## src/rtl/timer_bcd_countdown_if.sv

```systemverilog
// Timer-control interface between the keypad/mode logic (master) and the BCD countdown (slave).
interface timer_bcd_countdown_if;
    logic [3:0] D;
    logic       load_n;
    logic       pgt_1Hz;
    logic       enable_n;
    logic       clear_n;
    logic [3:0] sec_ones;
    logic [3:0] sec_tens;
    logic [3:0] min_ones;
    logic [3:0] min_tens;
    logic       zero;
    logic       done;

    modport master (
        output D, load_n, pgt_1Hz, enable_n, clear_n,
        input  sec_ones, sec_tens, min_ones, min_tens, zero, done
    );

    modport slave (
        input  D, load_n, pgt_1Hz, enable_n, clear_n,
        output sec_ones, sec_tens, min_ones, min_tens, zero, done
    );
endinterface

```

## src/rtl/timer_bcd_countdown.sv

```systemverilog
// Four-digit BCD mm:ss cooking timer: keypad entry shifts digits in, run mode counts down at 1 Hz.
// Optional TIMER_ENTRY_LOCK_EN: entry loads are ignored once min_tens is non-zero.
module timer_bcd_countdown #(
    parameter int unsigned SEC_TENS_MAX = 5,
    parameter int unsigned DIGIT_MAX    = 9
) (
    input logic                 clock_100Hz,
    input logic                 reset,
    timer_bcd_countdown_if.slave bus
);
    localparam logic [3:0] SecTensMax = 4'(SEC_TENS_MAX);
    localparam logic [3:0] DigitMax   = 4'(DIGIT_MAX);

    logic       p_q;
    logic [3:0] sec_ones_q, sec_tens_q, min_ones_q, min_tens_q;
    logic       done_q;

    logic       tick, zero, entry_open, load_ok;
    logic       borrow_st, borrow_mo, borrow_mt;
    logic [3:0] dec_sec_ones, dec_sec_tens, dec_min_ones, dec_min_tens;
    logic       dec_zero;

    // pgt_1Hz is only a data strobe; its rising edge is detected in the 100 Hz domain.
    assign tick = bus.pgt_1Hz & ~p_q;
    assign zero = (sec_ones_q == 4'd0) && (sec_tens_q == 4'd0) &&
                  (min_ones_q == 4'd0) && (min_tens_q == 4'd0);

`ifdef TIMER_ENTRY_LOCK_EN
    assign entry_open = (min_tens_q == 4'd0);
`else
    assign entry_open = 1'b1;
`endif

    assign load_ok = ~bus.load_n && (bus.D <= DigitMax) && entry_open;

    // BCD borrow chain; sec_tens above SecTensMax just decrements, it is never normalized.
    assign borrow_st    = (sec_ones_q == 4'd0);
    assign borrow_mo    = borrow_st && (sec_tens_q == 4'd0);
    assign borrow_mt    = borrow_mo && (min_ones_q == 4'd0);
    assign dec_sec_ones = borrow_st ? DigitMax : sec_ones_q - 4'd1;
    assign dec_sec_tens = !borrow_st ? sec_tens_q :
                          (sec_tens_q == 4'd0) ? SecTensMax : sec_tens_q - 4'd1;
    assign dec_min_ones = !borrow_mo ? min_ones_q :
                          (min_ones_q == 4'd0) ? DigitMax : min_ones_q - 4'd1;
    assign dec_min_tens = borrow_mt ? min_tens_q - 4'd1 : min_tens_q;
    assign dec_zero     = (dec_sec_ones == 4'd0) && (dec_sec_tens == 4'd0) &&
                          (dec_min_ones == 4'd0) && (dec_min_tens == 4'd0);

    always_ff @(posedge clock_100Hz) begin
        if (reset) begin
            p_q        <= 1'b1;
            sec_ones_q <= 4'd0;
            sec_tens_q <= 4'd0;
            min_ones_q <= 4'd0;
            min_tens_q <= 4'd0;
            done_q     <= 1'b0;
        end else begin
            p_q    <= bus.pgt_1Hz;
            done_q <= 1'b0;
            if (!bus.clear_n) begin
                sec_ones_q <= 4'd0;
                sec_tens_q <= 4'd0;
                min_ones_q <= 4'd0;
                min_tens_q <= 4'd0;
            end else if (tick) begin
                if (!bus.enable_n) begin
                    if (load_ok) begin
                        min_tens_q <= min_ones_q;
                        min_ones_q <= sec_tens_q;
                        sec_tens_q <= sec_ones_q;
                        sec_ones_q <= bus.D;
                    end
                end else if (!zero) begin
                    sec_ones_q <= dec_sec_ones;
                    sec_tens_q <= dec_sec_tens;
                    min_ones_q <= dec_min_ones;
                    min_tens_q <= dec_min_tens;
                    done_q     <= dec_zero;
                end
            end
        end
    end

    assign bus.sec_ones = sec_ones_q;
    assign bus.sec_tens = sec_tens_q;
    assign bus.min_ones = min_ones_q;
    assign bus.min_tens = min_tens_q;
    assign bus.zero     = zero;
    assign bus.done     = done_q;
endmodule
```

## src/flat_wrapper.sv

```systemverilog
// flat-port wrapper written by rule: the top's interface ports become plain ports
module timer_bcd_countdown_flat 
#(
    parameter int unsigned SEC_TENS_MAX = 5,
    parameter int unsigned DIGIT_MAX    = 9
)
  (clock_100Hz, reset, bus_D, bus_load_n, bus_pgt_1Hz, bus_enable_n, bus_clear_n, bus_sec_ones, bus_sec_tens, bus_min_ones, bus_min_tens, bus_zero, bus_done);
  timer_bcd_countdown_if bus_i ();
  input logic clock_100Hz;
  input logic reset;
  input wire logic [$bits(bus_i.D)-1:0] bus_D;
  input wire logic [$bits(bus_i.load_n)-1:0] bus_load_n;
  input wire logic [$bits(bus_i.pgt_1Hz)-1:0] bus_pgt_1Hz;
  input wire logic [$bits(bus_i.enable_n)-1:0] bus_enable_n;
  input wire logic [$bits(bus_i.clear_n)-1:0] bus_clear_n;
  output wire logic [$bits(bus_i.sec_ones)-1:0] bus_sec_ones;
  output wire logic [$bits(bus_i.sec_tens)-1:0] bus_sec_tens;
  output wire logic [$bits(bus_i.min_ones)-1:0] bus_min_ones;
  output wire logic [$bits(bus_i.min_tens)-1:0] bus_min_tens;
  output wire logic [$bits(bus_i.zero)-1:0] bus_zero;
  output wire logic [$bits(bus_i.done)-1:0] bus_done;
  assign bus_i.D = bus_D;
  assign bus_i.load_n = bus_load_n;
  assign bus_i.pgt_1Hz = bus_pgt_1Hz;
  assign bus_i.enable_n = bus_enable_n;
  assign bus_i.clear_n = bus_clear_n;
  assign bus_sec_ones = bus_i.sec_ones;
  assign bus_sec_tens = bus_i.sec_tens;
  assign bus_min_ones = bus_i.min_ones;
  assign bus_min_tens = bus_i.min_tens;
  assign bus_zero = bus_i.zero;
  assign bus_done = bus_i.done;
  timer_bcd_countdown #(.SEC_TENS_MAX(SEC_TENS_MAX), .DIGIT_MAX(DIGIT_MAX)) u_core (.clock_100Hz(clock_100Hz), .reset(reset), .bus(bus_i));
endmodule
```

## config.mk

```make
export PLATFORM = ihp-sg13g2
export DESIGN_NAME = timer_bcd_countdown_flat
export DESIGN_NICKNAME = d
export VERILOG_FILES = /design/src/rtl/timer_bcd_countdown_if.sv /design/src/rtl/timer_bcd_countdown.sv /design/src/flat_wrapper.sv
export SDC_FILE = /design/constraint.sdc
export NUM_CORES = 1
export LEC_CHECK = 0
export BUFFER_PORTS_ARGS = -buffer_cell sg13g2_buf_1
export CORE_UTILIZATION = 35
export CTS_CLUSTER_SIZE = 6
export DETAILED_ROUTE_END_ITERATION = 16
export HOLD_SLACK_MARGIN = 0.03
export SYNTH_ARGS = -nofsm -noshare
export SYNTH_HDL_FRONTEND = slang
export SYNTH_SLANG_ARGS = --single-unit
```

## constraint.sdc

```tcl
create_clock -name clock_100Hz -period 1.8 [get_ports clock_100Hz]
set_input_delay 0.54 -clock clock_100Hz [delete_from_list [all_inputs] [get_ports clock_100Hz]]
set_output_delay 0.54 -clock clock_100Hz [all_outputs]
set_load 0.01 [all_outputs]
```

==> results.cfg, run 1 <==
[grt]
grt_use_total_pct = 5.24
antenna_found_initial = 0
grt_pass1_vias = 1408
grt_max_degree = 9
gr-total-overflow = 0
grt_pass1_wl_um = 8160

[timing]
worstMarginPinSlew_ns = 0.348
hold_viol_final = 0
setup_viol = 0
timing.final.ws_setup_ns = 0.149
finalCriticalPeriod_ns = 1.65
fanout_violations = 0
fin_crit_sh_pct = 91.7
fin_setup_tns_ns = 0
max_freq_mhz = 606
rsz0062_at_grt = no
maxSlewViolCount = 0
finalClockSkew_ns = 0.00175
relSlewSlack_pct = 86.1

[cts]
ctsResizeCount = 0
clk_latency_ns = 0.19
cts.sinks = 18
numCtsBuffers = 5
tritoncts = done
clockBufferDepth = 2
ctsHoldBuffers = 0
cts_setup_buffers = 0
root_buffer = buf_4
clkTransAtPathRegs_ns = 0.04
htreeDepth = 2

[logic_synthesis]
synth_area_leader_cell = dfrbpq_1
synthesis.area_um2 = 2360
synth_ff_type = dfrbpq_1
yosys_warnings = 1
syn_inst = 166
synth_top_area_share_pct = 37.4
syn_avg_cell_area_um2 = 14.2
synth_area_leaders = dfrbpq_1, o21ai_1, a21oi_1
ys_seq_area_share_pct = 37.4
ys_types = 30
ys_ff_latch = 18

[floorplanning]
chipWidth_um = 117
core_um2 = 6480
die_h_um = 117
taps = 0
core.rowCount = 21
die-area_um2 = 13700
io_pins = 28
initial_core_util_pct = 36.4

[critical_path]
crit_path_start_kind = register
path_max_fanout = 6
end_kind = output port
critPathKind = register to output port
cp.required_ns = 1.26
crit_arrival_ns = 1.11

[drt]
wire_per_inst_um = 22.1
drt_pass1_iterations = 4
num_vias = 1360
via_per_inst = 6.07
route.detailed.drc = 0
finalWirelength_um = 4950
drtIter0Drc = 63
ant_nets = 0

[placement]
dp_hpwl_um = 4120
place_ws_ns = 0.151
port_buffers = 27
gp_congestion = 0.520
dpl.cell_count = 217

[power]
leakage_nw = 235
power.density_nw_per_um2 = 290
ir_worst_vdd_uv = 1870

[cells_and_area]
regArea_um2 = 882
final_nets = 234
fillCellCount = 443
drive_gt1_share_pct = 6.25
multi_input_area_um2 = 1300
final-instance-count-excl-fill = 224
area_growth_pct = 17.4
post-route-util_pct = 42.7
antenna-diode-count = 0

[worst_hold_path]
hp-class = register to register

[run_status]
outcome = completed

[job]
maxCapViolCount = 0
==> cells in the final DEF (no fill, tap or decap), types with 2 or more instances in the layout <==
cell type   n
or2_1       4
nor3_1      9
a22oi_1     2
nor4_2      2
a21o_1      4
mux2_2      2
nor2_1     12
tiehi      18
nor2b_1     8
a21oi_1    15
nand3_1     7
nand4_1     6
buf_4       5
and2_1      6
a21oi_2     2
mux2_1      3
nand2b_1    2
a221oi_1    4
dfrbpq_1   18
o21ai_1    21
inv_1       9
nand2_1    13
nor4_1      6
buf_1      40
==> cells in the mapped netlist (all sizes together), types with 2 or more instances <==
library cell and n:
a21o 4, buf 7, dfrbpq 18, nand4 6
nor4 8, inv 8, mux2 5, nor2b 8
nor2 12, nor3 9, o21ai 21, nand2 13
a22oi 2, or2 4, a21oi 17, nand3 7
nand2b 2, and2 6, a221oi 4
==> worst max-delay path, stage by stage, from the launching register on <==
cell and delay, ns:
dfrbpq_1 0.23, nor4_1 0.23, nand4_1 0.28, inv_2 0.08, buf_1 0.11
==> routing by layer <==
metal / up-vias / GRT usage, % / wire length (um)
Metal1: 717 / - / -
Metal2: 608 / 12.5 / 2310
Metal3: 35 / 8.91 / 2440
Metal4: 0 / 0 / 194
Metal5: - / 0 / 0
==> worst paths after layout <==
check | from | endpoint | slack (ns) | depth (start not counted)
worst max-delay path | u_core.bus.min_ones[3] | bus_zero | 0.15 | 4
worst min-delay path | u_core.bus.min_tens[3] | u_core.bus.min_tens[3] | 0.35 | 2
worst max register to register | u_core.bus.min_ones[3] | u_core.bus.sec_tens[3] | 0.38 | 6
worst min register to register | u_core.bus.min_tens[3] | u_core.bus.min_tens[3] | 0.35 | 2
==> where the power goes <==
part / internal, W / switching [W]
clock network: 0.000105 / 0.0000956
logic: 0.0000218 / 0.0000378
registers: 0.000541 / 0.00000144
==> layout make-up <==
type,instances,share of cell area (%)
clock buffers,5,2.62
repair buffers,42,11.7
multi-input cells,131,47.1
inverters,8,1.64
clock inverters,2,0.393
tie cells,18,4.72
flip-flops and latches,18,31.9
==> per-stage QoR <==
| step | hold WS, ns | power (W) | instance area, um2 |
|---|---|---|---|
| 3_3_place_gp | 0.338 | 0.000608 | 2680 |
| 6_report | 0.350 | 0.000803 | 2770 |
| 3_5_place_dp | 0.344 | 0.000608 | 2680 |
| 4_1_cts | 0.356 | 0.000809 | 2770 |
| 2_1_floorplan | 0.319 | 0.000591 | 2480 |
| 5_1_grt | 0.383 | 0.000834 | 2770 |
==> sequential cells by signal, summed over array words and instances (netlist names) <==
name,count
u_core.bus.min_ones,4
u_core.bus.min_tens,4
u_core.bus.sec_ones,4
u_core.bus.sec_tens,4
u_core.bus.done,1
u_core.p_q,1
==> cells by family after synthesis <==
| group | share of synthesized area [%] |
|---|---|
| compound gates | 20.6 |
| buf+inv | 7.01 |
| flops | 37.4 |
| mux | 4.00 |
| other cells | 0.308 |
| simple gates | 30.6 |
No activity file was read; power rests on OpenSTA's default activity.
==> run 2, diff against run 1 <==
Settings changed: CORE_MARGIN set to 18.
==> run 2 against run 1 <==
  * Worst hold slack better by 0.0045 ns
  * Largest cell class unchanged
  * Via count up 1.5%
  * Non-clock buffer count rose by 2
  * Fmax is 3.6% higher
  * Clock skew grew 0.0016 ns
  * Utilization grew 0.11 points
  * Wire length is 3.0% higher
  * Critical path type unchanged
  * Count of clock-buffer cells in the layout is the same
==> results.cfg, run 2 (same netlist as run 1, synthesis figures left out) <==
[power]
p_sw_share_pct = 17.0
power.density_nw_per_um2 = 290
ir_worst_vdd_uv = 1490
cell_internal_pwr_w = 0.000669
combPwrFrac_pct = 7.6
p_sw_w = 0.000137
clkPwrFrac_pct = 25.1
pwr-share-seq_pct = 67.3
leakage_nw = 236
power.total_w = 0.000806

[critical_path]
cp_slowest_stage_delay_ns = 0.25
critPathKind = register to output port
end_kind = output port
crit_arrival_ns = 1.05
crit_path_start_kind = register
path_max_fanout = 6
crit_slowest_cell = nor4_1
ff2ff_path_depth = 8
r2r_setup_slack_ns = 0.34
worst_r2r_endpoint = u_core.bus.sec_tens[3]
crit-reg2reg-launch = u_core.bus.min_ones[3]
crit_chain = nor4_1 > nand4_1 > buf_2 > inv_2 > buf_1
cp.required_ns = 1.26

[cts]
clk_latency_ns = 0.19
tritoncts = done
ctsResizeCount = 0
cts.sinks = 18
numCtsBuffers = 5
htreeDepth = 2
clkTransAtPathRegs_ns = 0.04
ctsHoldBuffers = 0
clockBufferDepth = 2
root_buffer = buf_4

[worst_hold_path]
hold_depth = 2
hold_start = u_core.bus.min_tens[3]
hp-class = register to register
min_to = u_core.bus.min_tens[3]

[timing]
setup_viol = 0
finalClockSkew_ns = 0.00336
fin_setup_tns_ns = 0
hold_viol_final = 0
worstMarginPinSlew_ns = 0.387
fin_crit_sh_pct = 88.6
fanout_violations = 0
fin_hold_ws_ns = 0.354
max_freq_mhz = 627
finalCriticalPeriod_ns = 1.59
relSlewSlack_pct = 84.6
maxSlewViolCount = 0
rsz0062_at_grt = no

[floorplanning]
taps = 0
core_um2 = 6480
die_h_um = 118
core.rowCount = 21
initial_core_util_pct = 36.4
chipWidth_um = 118
io_pins = 28
die-area_um2 = 13900

[cells_and_area]
post-route-util_pct = 42.8
regArea_um2 = 882
drive_gt1_share_pct = 6.64
fillCellCount = 432
antenna-diode-count = 0
multi_input_area_um2 = 1300
final_cell_mix = buf_1, o21ai_1, dfrbpq_1, tiehi, a21oi_1
final_common_cell = buf_1
final-instance-count-excl-fill = 226
area_growth_pct = 17.7
final_nets = 236

[grt]
gr-total-overflow = 0
grt_max_degree = 9
grt_pass1_wl_um = 8230
antenna_found_initial = 0
grt_pass1_vias = 1343
grt_use_total_pct = 5.27

[drt]
wire_per_inst_um = 22.6
route.detailed.drc = 0
drt_pass1_iterations = 4
finalWirelength_um = 5100
wl_metal3_um = 2450
drt-metal2-wl_um = 2540
drtIter0Drc = 64
via_per_inst = 6.11
wl_metal4_um = 108
ant_nets = 0
num_vias = 1380

[placement]
dpl.cell_count = 217
dp_hpwl_um = 4050
port_buffers = 27
gp_congestion = 0.516

[run_status]
outcome = completed

[job]
maxCapViolCount = 0
[run 2: cell count changes in the layout (fill, tap and decap cells not counted)]
cell   previous run  this run
buf_4             5         6
buf_2             1         2
buf_8             1         0
buf_1            40        41
[run 2: layer usage]
metal	GRT usage [%]	part of all wire, %
Metal2	12.7	50
Metal3	8.87	48
Metal4	0	2.1
Metal5	0	0
[run 2: cell type report]
cell class	count	share of cell area (%)
Clock buffer	5	2.62
Clock inverter	2	0.392
Inverter	8	1.64
Multi-Input combinational cell	131	47.0
Sequential cell	18	31.8
Tie cell	18	4.71
Timing Repair Buffer	44	11.9
[run 2: metrics by stage]
| stage | area [um2] | setup WS (ns) |
|---|---|---|
| final | 2770 | 0.206 |
| after global routing | 2770 | 0.0945 |
| after CTS | 2760 | 0.111 |
| after detailed placement | 2670 | 0.160 |
| after global placement | 2670 | 0.226 |
| after floorplan | 2480 | 0.386 |
[run 2: worst max path at each step]
stage | cells past startpoint | start | slack (ns) | to
6_report | 5 | u_core.bus.min_ones[3] | 0.21 | bus_zero
2_1_floorplan | 6 | bus_pgt_1Hz | 0.39 | u_core.bus.sec_ones[0]
3_3_place_gp | 7 | bus_pgt_1Hz | 0.23 | u_core.bus.sec_tens[1]
4_1_cts | 4 | u_core.bus.min_ones[3] | 0.11 | bus_zero
3_5_place_dp | 7 | bus_enable_n | 0.16 | u_core.bus.sec_ones[0]
5_1_grt | 5 | u_core.bus.min_ones[3] | 0.09 | bus_zero
[run 2: power by group through the flow]
stage | registers (W) | clock network, W | logic (W)
after floorplan | 0.000549 | 0 | 0.0000423
after global placement | 0.000549 | 0 | 0.0000582
after detailed placement | 0.000549 | 0 | 0.0000581
after CTS | 0.000542 | 0.000206 | 0.0000584
after global routing | 0.000542 | 0.000226 | 0.0000681
final | 0.000543 | 0.000202 | 0.0000610
[run 2: what timing repair did]
action / 4_1_cts / 5_1_grt
hold endpoints to repair: 0 / 0
setup buffers: 0 / 2
setup endpoints to repair: 0 / 1
[run 2: critical path: cells and delay by family, from the launching register on]
kind | cells | cell delay (ns)
buffers and inverters | 3 | 0.26
flip-flops | 1 | 0.23
AND/OR/NAND/NOR | 2 | 0.38
